File: config.mk
export PLATFORM = asap7
export DESIGN_NAME = fetch_unit
export DESIGN_NICKNAME = d
export VERILOG_FILES = /design/src/rtl/fetch_unit.sv
export SDC_FILE = /design/constraint.sdc
export NUM_CORES = 1
export LEC_CHECK = 0
export BUFFER_PORTS_ARGS = -buffer_cell BUFx4_ASAP7_75t_R
export CAP_MARGIN = 30
export CORE_MARGIN = 0.75
export CORE_UTILIZATION = 59
export CORNER = TC
export CTS_BUF_LIST = BUFx2_ASAP7_75t_R BUFx4_ASAP7_75t_R BUFx8_ASAP7_75t_R
export CTS_CLUSTER_SIZE = 30
export DETAILED_ROUTE_END_ITERATION = 10
export GPL_TIMING_DRIVEN = 0
export PLACE_DENSITY = 0.87
export SYNTH_ARGS = -nofsm -noshare
export SYNTH_HDL_FRONTEND = slang
export SYNTH_SLANG_ARGS = --single-unit
File: constraint.sdc
# times in ps, capacitances in fF
create_clock -name clk -period 450 [get_ports clk]
set_clock_uncertainty 15 [all_clocks]
set_input_delay 45 -clock clk [delete_from_list [all_inputs] [get_ports clk]]
set_output_delay 45 -clock clk [all_outputs]
set_load 1 [all_outputs]
File: src/rtl/fetch_unit.sv
// fetch_unit: single-outstanding instruction fetch with redirect handling.
// Holds one instruction for the decoder. A response that belongs to a request
// abandoned by a redirect is swallowed in DROP.
// Optional feature: define FETCH_MISALIGN_TRAP_EN to trap redirects whose
// target is not word aligned (FAULT state, misaligned output). Without it
// the target's low two bits are cleared and the misaligned port does not exist.
module fetch_unit #(
  parameter logic [31:0] RESET_PC = 32'h0000_0000
) (
  input  logic        clk,
  input  logic        rst_n,
  output logic        imem_req_valid,
  input  logic        imem_req_ready,
  output logic [31:0] imem_req_addr,
  input  logic        imem_rsp_valid,
  input  logic [31:0] imem_rsp_data,
  output logic        instr_valid,
  input  logic        instr_ready,
  output logic [31:0] instr,
  output logic [31:0] instr_pc,
  input  logic        redirect_valid,
  input  logic [31:0] redirect_pc
`ifdef FETCH_MISALIGN_TRAP_EN
  ,
  output logic        misaligned
`endif
);

  typedef enum logic [2:0] {
    S_BOOT,
    S_REQ,
    S_WAIT,
    S_HOLD,
    S_DROP
`ifdef FETCH_MISALIGN_TRAP_EN
    ,
    S_FAULT
`endif
  } state_e;

  state_e      state_q, state_d;
  logic [31:0] pc_q;
  logic [31:0] tgt;

`ifdef FETCH_MISALIGN_TRAP_EN
  logic mis_tgt;
  logic fault_pend_q;
  logic pend_now;
  assign tgt     = redirect_pc;
  assign mis_tgt = |redirect_pc[1:0];
  // A request is still in flight if memory took it this cycle or a response
  // we were waiting for has not shown up yet.
  assign pend_now = (state_q == S_FAULT) ? (fault_pend_q && !imem_rsp_valid)
                  : ((state_q == S_REQ) && imem_req_ready) ||
                    (((state_q == S_WAIT) || (state_q == S_DROP)) && !imem_rsp_valid);
`else
  assign tgt = redirect_pc & 32'hFFFF_FFFC;
`endif

  // State register
  always_ff @(posedge clk or negedge rst_n) begin
    if (!rst_n) state_q <= S_BOOT;
    else        state_q <= state_d;
  end

  // Next-state: normal flow first, redirect overrides it
  always_comb begin
    state_d = state_q;
    case (state_q)
      S_BOOT:  state_d = S_REQ;
      S_REQ:   if (imem_req_ready) state_d = S_WAIT;
      S_WAIT:  if (imem_rsp_valid) state_d = S_HOLD;
      S_HOLD:  if (instr_ready)    state_d = S_REQ;
      S_DROP:  if (imem_rsp_valid) state_d = S_REQ;
      default: state_d = state_q;
    endcase
    if (redirect_valid) begin
      case (state_q)
        S_BOOT:  state_d = S_REQ;
        S_REQ:   state_d = imem_req_ready ? S_DROP : S_REQ;
        S_WAIT:  state_d = imem_rsp_valid ? S_REQ : S_DROP;
        S_HOLD:  state_d = S_REQ;
        S_DROP:  state_d = imem_rsp_valid ? S_REQ : S_DROP;
`ifdef FETCH_MISALIGN_TRAP_EN
        S_FAULT: state_d = (fault_pend_q && !imem_rsp_valid) ? S_DROP : S_REQ;
`endif
        default: state_d = S_REQ;
      endcase
`ifdef FETCH_MISALIGN_TRAP_EN
      if (mis_tgt) state_d = S_FAULT;
`endif
    end
  end

  // Outputs decoded from state; request address is always the current pc
  always_comb begin
    imem_req_valid = (state_q == S_REQ);
    imem_req_addr  = pc_q;
`ifdef FETCH_MISALIGN_TRAP_EN
    misaligned     = (state_q == S_FAULT);
`endif
  end

`ifdef FETCH_MISALIGN_TRAP_EN
  // Remember an in-flight request across FAULT so leaving FAULT can still drop it
  always_ff @(posedge clk or negedge rst_n) begin
    if (!rst_n)                 fault_pend_q <= 1'b0;
    else if (state_d == S_FAULT) fault_pend_q <= pend_now;
    else                        fault_pend_q <= 1'b0;
  end
`endif

  // pc and decoder-facing registers; redirect wins over capture and handoff
  always_ff @(posedge clk or negedge rst_n) begin
    if (!rst_n) begin
      pc_q        <= RESET_PC;
      instr_valid <= 1'b0;
      instr       <= 32'h0;
      instr_pc    <= 32'h0;
    end else if (redirect_valid) begin
      pc_q        <= tgt;
      instr_valid <= 1'b0;
    end else begin
      if ((state_q == S_WAIT) && imem_rsp_valid) begin
        instr       <= imem_rsp_data;
        instr_pc    <= pc_q;
        instr_valid <= 1'b1;
        pc_q        <= pc_q + 32'd4;   // wraps naturally at 2^32
      end else if ((state_q == S_HOLD) && instr_ready) begin
        instr_valid <= 1'b0;
      end
    end
  end

endmodule

==> flow_summary.html, run 1 <==
<table>
<tr><th>Metric</th><th>Value</th></tr>
<tr><th colspan="2">Outcome</th></tr>
<tr><td>Run status</td><td>complete, no violations</td></tr>
<tr><th colspan="2">Clock network</th></tr>
<tr><td>Source-to-sink clock delay at the later pin of the worst-skew pair</td><td>66 ps</td></tr>
<tr><td>Cells resized by post-CTS repair</td><td>0</td></tr>
<tr><td>Number of CTS-inserted buffers</td><td>9</td></tr>
<tr><td>Cell at the root of the clock tree</td><td>BUFx4</td></tr>
<tr><td>Number of hold buffers added after cts</td><td>18</td></tr>
<tr><td>Clock tree from TritonCTS</td><td>built</td></tr>
<tr><td>Post-CTS Setup Bufs</td><td>0</td></tr>
<tr><td>Worst-case clock buffer depth</td><td>2</td></tr>
<tr><td>Clock net sink count</td><td>96</td></tr>
<tr><td>Maximum level of the CTS H-tree</td><td>3</td></tr>
<tr><td>Clock Pin Slew Worst Setup and Hold Paths</td><td>29 ps</td></tr>
<tr><th colspan="2">STA</th></tr>
<tr><td>Peak Freq</td><td>2940 MHz</td></tr>
<tr><td>Worst slew slack as a fraction of its limit</td><td>18.9%</td></tr>
<tr><td>Least-Margin Pin Slew</td><td>260 ps</td></tr>
<tr><td>Final Hold Fails</td><td>0</td></tr>
<tr><td>Shortest period the worst path allows</td><td>341 ps</td></tr>
<tr><td>Number of endpoints failing setup at the final stage</td><td>0</td></tr>
<tr><td>RSZ-0062 raised after global routing</td><td>false</td></tr>
<tr><td>Final worst-path cycle share</td><td>75.7%</td></tr>
<tr><td>Final sum of negative setup slack</td><td>0 ps</td></tr>
<tr><td>Max-slew violation total from the final report</td><td>0</td></tr>
<tr><td>Final worst hold slack</td><td>3.34 ps</td></tr>
<tr><th colspan="2">Finish</th></tr>
<tr><td>Number of filler cells placed in the layout</td><td>552</td></tr>
<tr><td>Number of nets in the layout</td><td>908</td></tr>
<tr><td>Final cell area excluding filler cells</td><td>101 um2</td></tr>
<tr><td>Total area of multi-input combinational cells</td><td>28.8 um2</td></tr>
<tr><td>Diode count</td><td>0</td></tr>
<tr><td>Post-Route Utilization</td><td>84.1%</td></tr>
<tr><td>FF/Latch Area</td><td>36.4 um2</td></tr>
<tr><td>Layout overhead on the synthesized area</td><td>38.8%</td></tr>
<tr><td>Share of cells above drive strength 1</td><td>41.0%</td></tr>
<tr><th colspan="2">Power</th></tr>
<tr><td>Share of total power consumed by net switching</td><td>31.1%</td></tr>
<tr><td>Static Leak</td><td>0.0759 uW</td></tr>
<tr><td>Peak supply drop</td><td>6520 uV</td></tr>
<tr><td>Portion of total power attributed to combinational logic</td><td>46.7%</td></tr>
<tr><td>Internal portion of total power</td><td>659 uW</td></tr>
<tr><td>Power density relative to cell area</td><td>9520 nW/um2</td></tr>
<tr><td>Switching power total</td><td>298 uW</td></tr>
<tr><td>Total power of the final layout</td><td>957 uW</td></tr>
<tr><td>Part of the power in registers</td><td>37.7%</td></tr>
<tr><td>Part of the power in the clock network</td><td>15.6%</td></tr>
<tr><th colspan="2">Placed design</th></tr>
<tr><td>GP Congestion</td><td>0.588</td></tr>
<tr><td>Number of buffer cells added on primary ports</td><td>160</td></tr>
<tr><td>Cell area reported after detailed placement</td><td>95.4 um2</td></tr>
<tr><td>Final HPWL DP</td><td>1290 um</td></tr>
<tr><th colspan="2">Yosys</th></tr>
<tr><td>Area contributors post-synth</td><td>DFFASRHQNx1 50%, AO21x1 11%, INVx1 5.9%</td></tr>
<tr><td>Synth Instances</td><td>523</td></tr>
<tr><td>Register area share after synthesis</td><td>50.3%</td></tr>
<tr><td>Mean area per synthesized cell</td><td>0.138 um2</td></tr>
<tr><td>Post-synth top area share</td><td>50.3%</td></tr>
<tr><td>Number of distinct library cells after synthesis</td><td>31</td></tr>
<tr><td>Async set-reset flop share out of synthesis</td><td>100%</td></tr>
<tr><td>Area leader, netlist</td><td>DFFASRHQNx1</td></tr>
<tr><td>Cell area after synthesis</td><td>72.4 um2</td></tr>
<tr><td>Number of storage elements in the synthesis netlist</td><td>96</td></tr>
<tr><td>Total of warnings raised by yosys</td><td>1</td></tr>
<tr><td>Primary flip-flop cell chosen by synthesis mapping</td><td>DFFASRHQNx1</td></tr>
<tr><th colspan="2">Drt</th></tr>
<tr><td>Antenna-violating nets left</td><td>0</td></tr>
<tr><td>Wire length on M2</td><td>558 um</td></tr>
<tr><td>Detailed-routed wire length on M3</td><td>878 um</td></tr>
<tr><td>Overall routed net length</td><td>1740 um</td></tr>
<tr><td>Number of vias per cell</td><td>6.72</td></tr>
<tr><td>Avg WL per Cell</td><td>1.88 um</td></tr>
<tr><td>Detail Route M4 WL</td><td>230 um</td></tr>
<tr><td>Initial DRC count</td><td>128</td></tr>
<tr><td>Top routing layer in use</td><td>M5</td></tr>
<tr><td>Detailed-route via count</td><td>6207</td></tr>
<tr><td>Number of design rule violations left after detail routing</td><td>0</td></tr>
<tr><td>Initial DRT Pass Iterations</td><td>4</td></tr>
<tr><th colspan="2">Min path</th></tr>
<tr><td>Hold crit path type</td><td>in2reg</td></tr>
<tr><th colspan="2">Floorplan</th></tr>
<tr><td>Row cnt</td><td>40</td></tr>
<tr><td>Starting Density</td><td>60.6%</td></tr>
<tr><td>Vert. Die Dim</td><td>12.6 um</td></tr>
<tr><td>Width of the die</td><td>12.6 um</td></tr>
<tr><td>Number of top-level pins</td><td>168</td></tr>
<tr><td>Area of the placeable core</td><td>120 um2</td></tr>
<tr><td>Die outline area</td><td>158 um2</td></tr>
<tr><th colspan="2">Global routing</th></tr>
<tr><td>Global-route wire length before repair</td><td>2690 um</td></tr>
<tr><td>Number of global-route vias before repair</td><td>5633</td></tr>
<tr><td>Overall Global Routing Usage</td><td>12.8%</td></tr>
<tr><td>Leftover overflow at the end of global routing</td><td>0</td></tr>
<tr><td>Pin count of the biggest net entering global routing</td><td>97</td></tr>
<tr><th colspan="2">Setup path</th></tr>
<tr><td>Critical Path End Type</td><td>register</td></tr>
<tr><td>Crit-path max cell delay</td><td>85 ps</td></tr>
<tr><td>Gate family responsible for the most delay along the worst path</td><td>simple AND/OR/NAND/NOR gates</td></tr>
<tr><td>Required time at the endpoint of the critical path</td><td>484 ps</td></tr>
<tr><td>Category of the critical setup timing path</td><td>reg2reg</td></tr>
<tr><td>Startpoint class of the critical path</td><td>register</td></tr>
<tr><td>CP cell instances</td><td>OR4x2 -&gt; OR4x1 -&gt; BUFx6f -&gt; OR5x1 -&gt; XNOR2x1 -&gt; AO21x2</td></tr>
<tr><td>Crit-path max FO</td><td>10</td></tr>
<tr><td>Crit path buf inv count</td><td>1</td></tr>
<tr><td>Cell with the biggest individual delay on the critical path</td><td>DFFASRHQNx1</td></tr>
<tr><td>Crit path arrival time</td><td>375 ps</td></tr>
<tr><th colspan="2">Flow run</th></tr>
<tr><td>Number of violations of the max-capacitance limit</td><td>0</td></tr>
</table>
routing by layer:
metal	global-route usage (%)	up-vias
M1	-	2230
M2	29.5	3292
M3	26.0	581
M4	3.11	104
M5	4.74	0
M6	0	0
M7	0	-
through the flow:
step                      std cells  setup WS, ps
after floorplan                 621           134
after global placement          861           121
after detailed placement        861           119
after CTS                       895           112
after global routing            923           104
final                           923           109
power by group through the flow:
stage	clock (uW)	sequential [uW]	combinational [uW]
floorplan	0	363	251
global placement	0	366	431
detailed placement	0	368	437
CTS	150	360	442
global route	157	364	465
finish	150	360	447
worst register-to-register path, stage by stage, from the launching register on:
cell and delay, ps:
DFFASRHQNx1 85, OR4x2 64, OR4x1 44, BUFx6f 24, OR5x1 55, XNOR2x1 15, AO21x2 23
final cells by class:
class                   instances  area share (%)
flip-flops and latches         96            36.2
multi-input cells             290            28.7
repair buffers                206            19.6
tie cells                     100            4.35
inverters                      98            4.28
plain buffers                  37            2.78
well taps                      80            2.32
clock buffers                  13            1.51
clock inverters                 3           0.290
cells in the mapped netlist, types with 2 or more instances:
| master | number |
|---|---|
| AO22x1 | 2 |
| OAI21x1 | 6 |
| OR3x1 | 10 |
| AO21x1 | 93 |
| XNOR2x1 | 8 |
| AND4x1 | 5 |
| AND2x2 | 23 |
| BUFx2 | 34 |
| AND3x1 | 39 |
| BUFx3 | 2 |
| NAND2x1 | 4 |
| AO21x2 | 2 |
| OR4x1 | 19 |
| OR4x2 | 2 |
| DFFASRHQNx1 | 96 |
| INVx1 | 97 |
| AND5x1 | 3 |
| NOR2x1 | 7 |
| OR2x2 | 6 |
| OR5x1 | 6 |
| XNOR2x2 | 15 |
| OA21x2 | 35 |
placed cells by master, fill, tap and decap left out, types with 8 or more instances in the layout:
master and instances:
AND2x2 23, AND3x1 39, AO21x1 93, BUFx2 81, BUFx4 169, DFFASRHQNx1 96
INVx1 97, OA21x2 35, OR3x1 10, OR4x1 19, TIEHIx1 96, XNOR2x1 8
XNOR2x2 15
kinds of logic (layout without fill, tap and decap cells):
logic type	after synthesis	count (layout)	synth area share [%]
flops	96	96	50.3
simple gates	125	125	16.0
fa+ha+maj	1	1	0.181
compound gates	141	141	18.3
other cells	2	100	0.121
xor+xnor	23	23	5.25
buf+inv	135	357	9.80
final timing paths:
kind | depth (start not counted) | slack (ps) | end | start
min | 3 | 3 | instr[22]$_DFFE_PN0P_ | imem_rsp_data[22]
max in group asynchronous | 2 | 336 | instr_pc[24]$_DFFE_PN0P_ | rst_n
min reg2reg | 2 | 54 | instr[23]$_DFFE_PN0P_ | instr[23]$_DFFE_PN0P_
max | 6 | 109 | imem_req_addr[24]$_DFFE_PN0P_ | imem_req_addr[7]$_DFFE_PN0P_
min in group asynchronous | 2 | 9 | instr[28]$_DFFE_PN0P_ | rst_n
max reg2reg | 6 | 109 | imem_req_addr[24]$_DFFE_PN0P_ | imem_req_addr[7]$_DFFE_PN0P_
flip-flops by register name (all words and copies together) (netlist names):
register / count
imem_req_addr: 30
instr: 32
instr_pc: 30
instr_valid: 1
state_q: 3
No activity file was read; power rests on OpenSTA's default activity.
==> inputs of run 2 (changes only) <==
CORE_UTILIZATION = 49   (was 59)
PLACE_DENSITY = 0.77   (was 0.87)
clock period = 280 ps   (was 450 ps; I/O delays follow)
==> flow_summary.html, run 2 (synthesis gave the netlist of run 1 again) <==
<table>
<tr><th>Metric</th><th>Value</th></tr>
<tr><th colspan="2">Min path</th></tr>
<tr><td>Hold endpoint</td><td>instr[23]$_DFFE_PN0P_</td></tr>
<tr><td>Origin of the worst min-delay path</td><td>imem_rsp_data[23]</td></tr>
<tr><td>Hold crit path type</td><td>in2reg</td></tr>
<tr><td>Hold-critical path depth</td><td>4 (+1)</td></tr>
<tr><th colspan="2">Clock network</th></tr>
<tr><td>Source-to-sink clock delay at the later pin of the worst-skew pair</td><td>66 ps (about the same)</td></tr>
<tr><td>Maximum level of the CTS H-tree</td><td>3 (unchanged)</td></tr>
<tr><td>Worst-case clock buffer depth</td><td>2 (unchanged)</td></tr>
<tr><td>Clock net sink count</td><td>96 (unchanged)</td></tr>
<tr><td>Clock tree from TritonCTS</td><td>built</td></tr>
<tr><td>Number of CTS-inserted buffers</td><td>9 (unchanged)</td></tr>
<tr><td>Clock Pin Slew Worst Setup and Hold Paths</td><td>26 ps (-2 ps)</td></tr>
<tr><td>Cell at the root of the clock tree</td><td>BUFx4</td></tr>
<tr><th colspan="2">Power</th></tr>
<tr><td>Static Leak</td><td>0.0895 uW (+18%)</td></tr>
<tr><td>Internal portion of total power</td><td>1080 uW (+64%)</td></tr>
<tr><td>Peak supply drop</td><td>4250 uV (-35%)</td></tr>
<tr><td>Portion of total power attributed to combinational logic</td><td>49.5% (+2.8 points)</td></tr>
<tr><td>Switching power total</td><td>489 uW (+64%)</td></tr>
<tr><td>Share of total power consumed by net switching</td><td>31.2% (+0.054 points)</td></tr>
<tr><td>Power density relative to cell area</td><td>14400 nW/um2 (+51%)</td></tr>
<tr><td>Total power of the final layout</td><td>1570 uW (+64%)</td></tr>
<tr><td>Part of the power in the clock network</td><td>13.7% (-1.9 points)</td></tr>
<tr><td>Part of the power in registers</td><td>36.8% (-0.9 points)</td></tr>
<tr><th colspan="2">Finish</th></tr>
<tr><td>Max FFs per register</td><td>32 (unchanged)</td></tr>
<tr><td>Share of cells above drive strength 1</td><td>47.0% (+5.9 points)</td></tr>
<tr><td>Number of standard cells in the layout, taps in and fillers out</td><td>1018 (+10%)</td></tr>
<tr><td>Number of nets in the layout</td><td>995 (+9.6%)</td></tr>
<tr><td>Layout overhead on the synthesized area</td><td>50.4%</td></tr>
<tr><td>FF/Latch Area</td><td>36.4 um2 (unchanged)</td></tr>
<tr><td>Most frequent cells in the layout</td><td>168 x BUFx4, 122 x BUFx2, 96 x INVx1, 96 x DFFASRHQNx1, 96 x TIEHIx1</td></tr>
<tr><td>Number of filler cells placed in the layout</td><td>700 (+27%)</td></tr>
<tr><td>Total area of multi-input combinational cells</td><td>28.9 um2 (+0.30%)</td></tr>
<tr><td>Diode count</td><td>0 (unchanged)</td></tr>
<tr><td>Most flops, register</td><td>instr</td></tr>
<tr><td>Most common cell after layout, fill and taps aside</td><td>BUFx4</td></tr>
<tr><th colspan="2">Global routing</th></tr>
<tr><td>Pin count of the biggest net entering global routing</td><td>97 (unchanged)</td></tr>
<tr><td>Overall Global Routing Usage</td><td>12.3% (-0.57 points)</td></tr>
<tr><td>Leftover overflow at the end of global routing</td><td>0 (unchanged)</td></tr>
<tr><td>Global-route wire length before repair</td><td>2880 um (+7.2%)</td></tr>
<tr><td>Number of global-route vias before repair</td><td>6026 (+7.0%)</td></tr>
<tr><th colspan="2">Drt</th></tr>
<tr><td>Avg WL per Cell</td><td>1.83 um (-2.8%)</td></tr>
<tr><td>Overall routed net length</td><td>1860 um (+7.3%)</td></tr>
<tr><td>Initial DRT Pass Iterations</td><td>4 (unchanged)</td></tr>
<tr><td>Detailed-route via count</td><td>6427 (+3.5%)</td></tr>
<tr><td>Number of vias per cell</td><td>6.31 (-6.1%)</td></tr>
<tr><td>Number of design rule violations left after detail routing</td><td>0 (unchanged)</td></tr>
<tr><td>Antenna-violating nets left</td><td>0 (unchanged)</td></tr>
<tr><td>Initial DRC count</td><td>165 (+29%)</td></tr>
<tr><th colspan="2">Setup path</th></tr>
<tr><td>Cell with the biggest individual delay on the critical path</td><td>DFFASRHQNx1</td></tr>
<tr><td>CP cell instances</td><td>OR4x2 -&gt; BUFx6f -&gt; OR3x1 -&gt; OR5x1 -&gt; XNOR2x2 -&gt; AO21x1</td></tr>
<tr><td>Flop2flop setup slack</td><td>-35 ps (-145 ps)</td></tr>
<tr><td>Endpoint of the lowest-slack register-to-register path</td><td>imem_req_addr[28]$_DFFE_PN0P_</td></tr>
<tr><td>Gate family responsible for the most delay along the worst path</td><td>simple AND/OR/NAND/NOR gates</td></tr>
<tr><td>Crit-path max FO</td><td>4 (-6)</td></tr>
<tr><td>Crit path buf inv count</td><td>1 (unchanged)</td></tr>
<tr><td>Crit-path max cell delay</td><td>69 ps (-15 ps)</td></tr>
<tr><td>FF-to-FF path depth</td><td>6 (unchanged)</td></tr>
<tr><td>Crit path arrival time</td><td>351 ps (-24 ps)</td></tr>
<tr><td>Critical Path End Type</td><td>register</td></tr>
<tr><td>Startpoint class of the critical path</td><td>register</td></tr>
<tr><td>Required time at the endpoint of the critical path</td><td>315 ps (-169 ps)</td></tr>
<tr><td>Category of the critical setup timing path</td><td>reg2reg</td></tr>
<tr><td>Worst flop-to-flop path startpoint</td><td>imem_req_addr[3]$_DFFE_PN0P_</td></tr>
<tr><th colspan="2">Floorplan</th></tr>
<tr><td>Starting Density</td><td>50.2% (-10 points)</td></tr>
<tr><td>Number of top-level pins</td><td>168 (unchanged)</td></tr>
<tr><td>Die outline area</td><td>187 um2 (+18%)</td></tr>
<tr><td>Area of the placeable core</td><td>144 um2 (+21%)</td></tr>
<tr><td>Row cnt</td><td>44 (+10%)</td></tr>
<tr><td>Vert. Die Dim</td><td>13.7 um (+8.6%)</td></tr>
<tr><td>Width of the die</td><td>13.7 um (+8.6%)</td></tr>
<tr><th colspan="2">Placed design</th></tr>
<tr><td>GP Congestion</td><td>0.573 (-2.6%)</td></tr>
<tr><td>Dpl cells</td><td>869 (+0.93%)</td></tr>
<tr><td>Number of buffer cells added on primary ports</td><td>160 (unchanged)</td></tr>
<tr><td>Setup Slack @ Placement</td><td>-45.0 ps (-164 ps)</td></tr>
<tr><td>Final HPWL DP</td><td>1320 um (+2.6%)</td></tr>
<tr><th colspan="2">STA</th></tr>
<tr><td>Number of endpoints failing setup at the final stage</td><td>32 (+32)</td></tr>
<tr><td>Final sum of negative setup slack</td><td>-516 ps (-516 ps)</td></tr>
<tr><td>RSZ-0062 raised after global routing</td><td>true</td></tr>
<tr><td>Peak Freq</td><td>3170 MHz (+8.0%)</td></tr>
<tr><td>Max-slew violation total from the final report</td><td>0 (unchanged)</td></tr>
<tr><td>Worst-case setup margin in the final layout</td><td>-35.3 ps (-145 ps)</td></tr>
<tr><td>Final worst-path cycle share</td><td>113% (+37 points)</td></tr>
<tr><td>Worst slew slack as a fraction of its limit</td><td>16.5% (-2.4 points)</td></tr>
<tr><td>Final Hold Fails</td><td>0 (unchanged)</td></tr>
<tr><td>Shortest period the worst path allows</td><td>315 ps (-25.3 ps)</td></tr>
<tr><td>Least-Margin Pin Slew</td><td>267 ps (+7.58 ps)</td></tr>
<tr><td>Final worst hold slack</td><td>2.49 ps (-0.854 ps)</td></tr>
<tr><th colspan="2">Outcome</th></tr>
<tr><td>Run status</td><td>complete, but fails checks</td></tr>
<tr><td>Violations in the final reports</td><td>setup timing</td></tr>
<tr><th colspan="2">Flow run</th></tr>
<tr><td>Number of violations of the max-capacitance limit</td><td>0 (unchanged)</td></tr>
</table>
==> run 2: worst max path at each step <==
stage,slack [ps],depth (start not counted),end,startpoint
5_1_grt,-40,6,imem_req_addr[31]$_DFFE_PN0P_,imem_req_addr[9]$_DFFE_PN0P_
6_report,-35,6,imem_req_addr[28]$_DFFE_PN0P_,imem_req_addr[3]$_DFFE_PN0P_
3_3_place_gp,-45,6,imem_req_addr[24]$_DFFE_PN0P_,imem_req_addr[7]$_DFFE_PN0P_
4_1_cts,-32,6,imem_req_addr[24]$_DFFE_PN0P_,imem_req_addr[6]$_DFFE_PN0P_
2_1_floorplan,-33,6,imem_req_addr[24]$_DFFE_PN0P_,imem_req_addr[7]$_DFFE_PN0P_
3_5_place_dp,-45,6,imem_req_addr[24]$_DFFE_PN0P_,imem_req_addr[7]$_DFFE_PN0P_
==> run 2: through the flow <==
stage | area, um2 | utilization (%)
2_1_floorplan | 76.8 | -
3_3_place_gp | 95.7 | 66.3
3_5_place_dp | 95.7 | 66.3
4_1_cts | 106 | 73.5
5_1_grt | 109 | 75.5
6_report | 109 | 75.5
==> run 2: routing by layer <==
| metal | share of wire (%) | track usage (%) | wire, um |
|---|---|---|---|
| M4 | 12 | 3.32 | 228 |
| M2 | 34 | 28.1 | 637 |
| M6 | 0 | 0 | 0 |
| M5 | 4.1 | 3.66 | 77 |
| M3 | 49 | 25.0 | 919 |
| M7 | 0 | 0 | 0 |
==> run 2: tightest hold or removal path: cells and delay by family <==
family                 cells  cell delay (ps)
AND/OR/NAND/NOR            1               15
buffers and inverters      2               38
AO/OA/AOI/OAI              1               18
==> run 2: repair_timing <==
item,4_1_cts,5_1_grt
gates resized for setup,21,27
hold buffers,86,16
pin swaps,8,13
setup buffers,22,7
hold endpoints to repair,110,16
gates cloned,1,1
endpoints found under the setup margin,84,78
==> run 2: power by group through the flow <==
stage                     clock network, uW  logic (uW)  registers [uW]
after floorplan                           0         407             584
after global placement                    0         698             589
after detailed placement                  0         706             591
after CTS                               218         760             576
after global routing                    230         808             582
final                                   215         775             576
==> run 2: area by class of cell <==
type | instances | area share [%]
sequential | 96 | 33.4
multi-input combinational | 290 | 26.6
timing repair buffer | 293 | 24.6
tie | 100 | 4.02
inverter | 98 | 4.00
buffer | 37 | 3.60
tap | 88 | 2.36
clock buffer | 11 | 1.07
clock inverter | 5 | 0.348
==> inputs of run 3 (changes only) <==
MAX_ROUTING_LAYER = M5   (was default)
==> flow_summary.html, run 3 (synthesis gave the netlist of run 1 again) <==
<table>
<tr><th>Metric</th><th>Value</th></tr>
<tr><th colspan="2">Outcome</th></tr>
<tr><td>Run status</td><td>complete, but fails checks</td></tr>
<tr><td>Violations in the final reports</td><td>hold timing, setup timing</td></tr>
<tr><th colspan="2">STA</th></tr>
<tr><td>Final worst-path cycle share</td><td>112% (-0.74 points)</td></tr>
<tr><td>Worst slew slack as a fraction of its limit</td><td>20.7% (+4.2 points)</td></tr>
<tr><td>Final Hold Fails</td><td>2 (+2)</td></tr>
<tr><td>Least-Margin Pin Slew</td><td>254 ps (-13.5 ps)</td></tr>
<tr><td>Number of endpoints failing setup at the final stage</td><td>42 (+31%)</td></tr>
<tr><td>RSZ-0062 raised after global routing</td><td>true</td></tr>
<tr><td>Final worst hold slack</td><td>-1.45 ps (-3.94 ps)</td></tr>
<tr><td>Worst-case setup margin in the final layout</td><td>-33.2 ps (+2.06 ps)</td></tr>
<tr><td>Max-slew violation total from the final report</td><td>0 (unchanged)</td></tr>
<tr><td>Peak Freq</td><td>3190 MHz (+0.66%)</td></tr>
<tr><td>Shortest period the worst path allows</td><td>313 ps (-2.06 ps)</td></tr>
<tr><th colspan="2">Global routing</th></tr>
<tr><td>Leftover overflow at the end of global routing</td><td>0 (unchanged)</td></tr>
<tr><td>Number of global-route vias before repair</td><td>6013 (-0.22%)</td></tr>
<tr><td>Global-route wire length before repair</td><td>2880 um (-0.10%)</td></tr>
<tr><td>Overall Global Routing Usage</td><td>16.0% (+3.7 points)</td></tr>
<tr><td>Pin count of the biggest net entering global routing</td><td>97 (unchanged)</td></tr>
<tr><th colspan="2">Setup path</th></tr>
<tr><td>Required time at the endpoint of the critical path</td><td>314 ps (about the same)</td></tr>
<tr><td>Startpoint class of the critical path</td><td>register</td></tr>
<tr><td>Category of the critical setup timing path</td><td>reg2reg</td></tr>
<tr><td>Crit path arrival time</td><td>347 ps (-3 ps)</td></tr>
<tr><td>Crit-path max FO</td><td>10 (+6)</td></tr>
<tr><td>Critical Path End Type</td><td>register</td></tr>
<tr><th colspan="2">Finish</th></tr>
<tr><td>Diode count</td><td>0 (unchanged)</td></tr>
<tr><td>Post-Route Utilization</td><td>75.6% (+0.16 points)</td></tr>
<tr><td>Share of cells above drive strength 1</td><td>46.8% (-0.18 points)</td></tr>
<tr><td>Most frequent cells in the layout</td><td>168 x BUFx4, 120 x BUFx2, 96 x INVx1, 96 x DFFASRHQNx1, 96 x TIEHIx1</td></tr>
<tr><td>Most common cell after layout, fill and taps aside</td><td>BUFx4</td></tr>
<tr><td>Final cell area excluding filler cells</td><td>109 um2 (+0.21%)</td></tr>
<tr><td>Max FFs per register</td><td>32 (unchanged)</td></tr>
<tr><td>Number of nets in the layout</td><td>990 (-0.50%)</td></tr>
<tr><td>Layout overhead on the synthesized area</td><td>50.7%</td></tr>
<tr><td>Most flops, register</td><td>instr</td></tr>
<tr><td>Number of standard cells in the layout, taps in and fillers out</td><td>1013 (-0.49%)</td></tr>
<tr><td>Number of filler cells placed in the layout</td><td>696 (-0.57%)</td></tr>
<tr><th colspan="2">Clock network</th></tr>
<tr><td>Worst-case clock buffer depth</td><td>2 (unchanged)</td></tr>
<tr><td>Maximum level of the CTS H-tree</td><td>3 (unchanged)</td></tr>
<tr><td>Clock net sink count</td><td>96 (unchanged)</td></tr>
<tr><td>Clock Pin Slew Worst Setup and Hold Paths</td><td>28 ps (+2 ps)</td></tr>
<tr><td>Source-to-sink clock delay at the later pin of the worst-skew pair</td><td>66 ps (about the same)</td></tr>
<tr><td>Number of CTS-inserted buffers</td><td>9 (unchanged)</td></tr>
<tr><td>Cell at the root of the clock tree</td><td>BUFx4</td></tr>
<tr><td>Clock tree from TritonCTS</td><td>built</td></tr>
<tr><th colspan="2">Drt</th></tr>
<tr><td>Initial DRC count</td><td>172 (+4.2%)</td></tr>
<tr><td>Detailed-routed wire length on M3</td><td>918 um (-0.11%)</td></tr>
<tr><td>Number of design rule violations left after detail routing</td><td>0 (unchanged)</td></tr>
<tr><td>Detailed-route via count</td><td>6322 (-1.6%)</td></tr>
<tr><td>Detail Route M4 WL</td><td>205 um (-10%)</td></tr>
<tr><td>Antenna-violating nets left</td><td>0 (unchanged)</td></tr>
<tr><td>Initial DRT Pass Iterations</td><td>4 (unchanged)</td></tr>
<tr><td>Number of vias per cell</td><td>6.24 (-1.1%)</td></tr>
<tr><td>Avg WL per Cell</td><td>1.83 um (+0.28%)</td></tr>
<tr><td>Overall routed net length</td><td>1860 um (-0.21%)</td></tr>
<tr><td>Wire length on M2</td><td>655 um (+2.8%)</td></tr>
<tr><th colspan="2">Floorplan</th></tr>
<tr><td>Number of top-level pins</td><td>168 (unchanged)</td></tr>
<tr><td>Die outline area</td><td>187 um2 (unchanged)</td></tr>
<tr><td>Area of the placeable core</td><td>144 um2 (unchanged)</td></tr>
<tr><td>Width of the die</td><td>13.7 um (unchanged)</td></tr>
<tr><td>Vert. Die Dim</td><td>13.7 um (unchanged)</td></tr>
<tr><td>Starting Density</td><td>50.2% (unchanged)</td></tr>
<tr><td>Row cnt</td><td>44 (unchanged)</td></tr>
<tr><th colspan="2">Min path</th></tr>
<tr><td>Hold crit path type</td><td>in2async</td></tr>
<tr><th colspan="2">Power</th></tr>
<tr><td>Part of the power in the clock network</td><td>13.8% (about the same)</td></tr>
<tr><td>Portion of total power attributed to combinational logic</td><td>49.5% (about the same)</td></tr>
<tr><td>Static Leak</td><td>0.0909 uW (+1.6%)</td></tr>
<tr><td>Total power of the final layout</td><td>1570 uW (+0.39%)</td></tr>
<tr><td>Power density relative to cell area</td><td>14400 nW/um2 (+0.17%)</td></tr>
<tr><td>Internal portion of total power</td><td>1080 uW (+0.28%)</td></tr>
<tr><td>Share of total power consumed by net switching</td><td>31.3% (+0.075 points)</td></tr>
<tr><td>Switching power total</td><td>492 uW (+0.63%)</td></tr>
<tr><td>Part of the power in registers</td><td>36.7% (about the same)</td></tr>
<tr><td>Peak supply drop</td><td>4190 uV (-1.3%)</td></tr>
<tr><th colspan="2">Placed design</th></tr>
<tr><td>Dpl cells</td><td>869 (unchanged)</td></tr>
<tr><td>Number of buffer cells added on primary ports</td><td>160 (unchanged)</td></tr>
<tr><td>Cell area reported after detailed placement</td><td>95.7 um2 (unchanged)</td></tr>
<tr><td>Final HPWL DP</td><td>1320 um (unchanged)</td></tr>
<tr><td>GP Congestion</td><td>0.632 (+10%)</td></tr>
<tr><th colspan="2">Flow run</th></tr>
<tr><td>Number of violations of the max-capacitance limit</td><td>0 (unchanged)</td></tr>
</table>
## run 3: cell types whose count changed in the layout (fill, tap and decap cells not counted), sizes merged
cell  delta
BUF      -5
## run 3: final timing paths
path,from,endpoint,slack [ps],depth (start not counted)
setup / recovery,imem_req_addr[3]$_DFFE_PN0P_,imem_req_addr[24]$_DFFE_PN0P_,-33,6
hold / removal,rst_n,instr_pc[18]$_DFFE_PN0P_,-1,2
setup reg to reg,imem_req_addr[3]$_DFFE_PN0P_,imem_req_addr[24]$_DFFE_PN0P_,-33,6
hold reg to reg,instr[0]$_DFFE_PN0P_,instr[0]$_DFFE_PN0P_,54,2
max in group asynchronous,rst_n,imem_req_addr[5]$_DFFE_PN0P_,184,2
min in group clk,imem_rsp_data[18],instr[18]$_DFFE_PN0P_,3,4
## run 3: per-stage QoR
step                      hold WS, ps  setup WS [ps]  setup TNS [ps]
final                           -1.45          -33.2            -442
after global routing           -0.244          -40.3            -749
after CTS                       0.306          -31.7            -383
after detailed placement         44.5          -45.1           -1843
after global placement           43.8          -45.3           -1641
after floorplan                 -8.16          -33.1            -321
## run 3: metal layers
metal | GRT usage [%] | vias to the layer above | share of wire, %
M1 | - | 2393 | -
M2 | 28.6 | 3390 | 35
M3 | 25.0 | 444 | 49
M4 | 2.71 | 95 | 11
M5 | 3.75 | 0 | 4.3
M6 | - | 0 | 0
M7 | - | - | 0
## run 3: worst max-delay path, cell delays in order, from the launching register on
cell and delay (ps):
DFFASRHQNx1 70, OR4x2 56, OR4x1 41, BUFx6f 23
OR5x1 53, XNOR2x1 15, AO21x2 23
## run 3: layout make-up
| class | count | area, um2 | area share [%] |
|---|---|---|---|
| inverter | 98 | 4.36 | 3.99 |
| clock buffer | 11 | 1.17 | 1.07 |
| clock inverter | 5 | 0.379 | 0.347 |
| timing repair buffer | 288 | 26.7 | 24.5 |
| buffer | 37 | 4.21 | 3.86 |
| tie | 100 | 4.37 | 4.01 |
| tap | 88 | 2.57 | 2.35 |
| sequential | 96 | 36.4 | 33.3 |
| multi-input combinational | 290 | 29.0 | 26.6 |
## run 3: power by group through the flow
stage	logic [uW]	registers, uW	clock network, uW
2_1_floorplan	407	584	0
3_3_place_gp	698	589	0
3_5_place_dp	706	591	0
4_1_cts	760	576	218
5_1_grt	813	584	230
6_report	779	577	216
## run 3: what timing repair did
action / 4_1_cts / 5_1_grt
hold endpoints to repair: 110 / 14
hold buffers: 86 / 14
pin swaps: 8 / 8
resized for setup: 21 / 38
setup buffers: 22 / 4
endpoints found under the setup margin: 85 / 81
gates cloned: 1 / 1
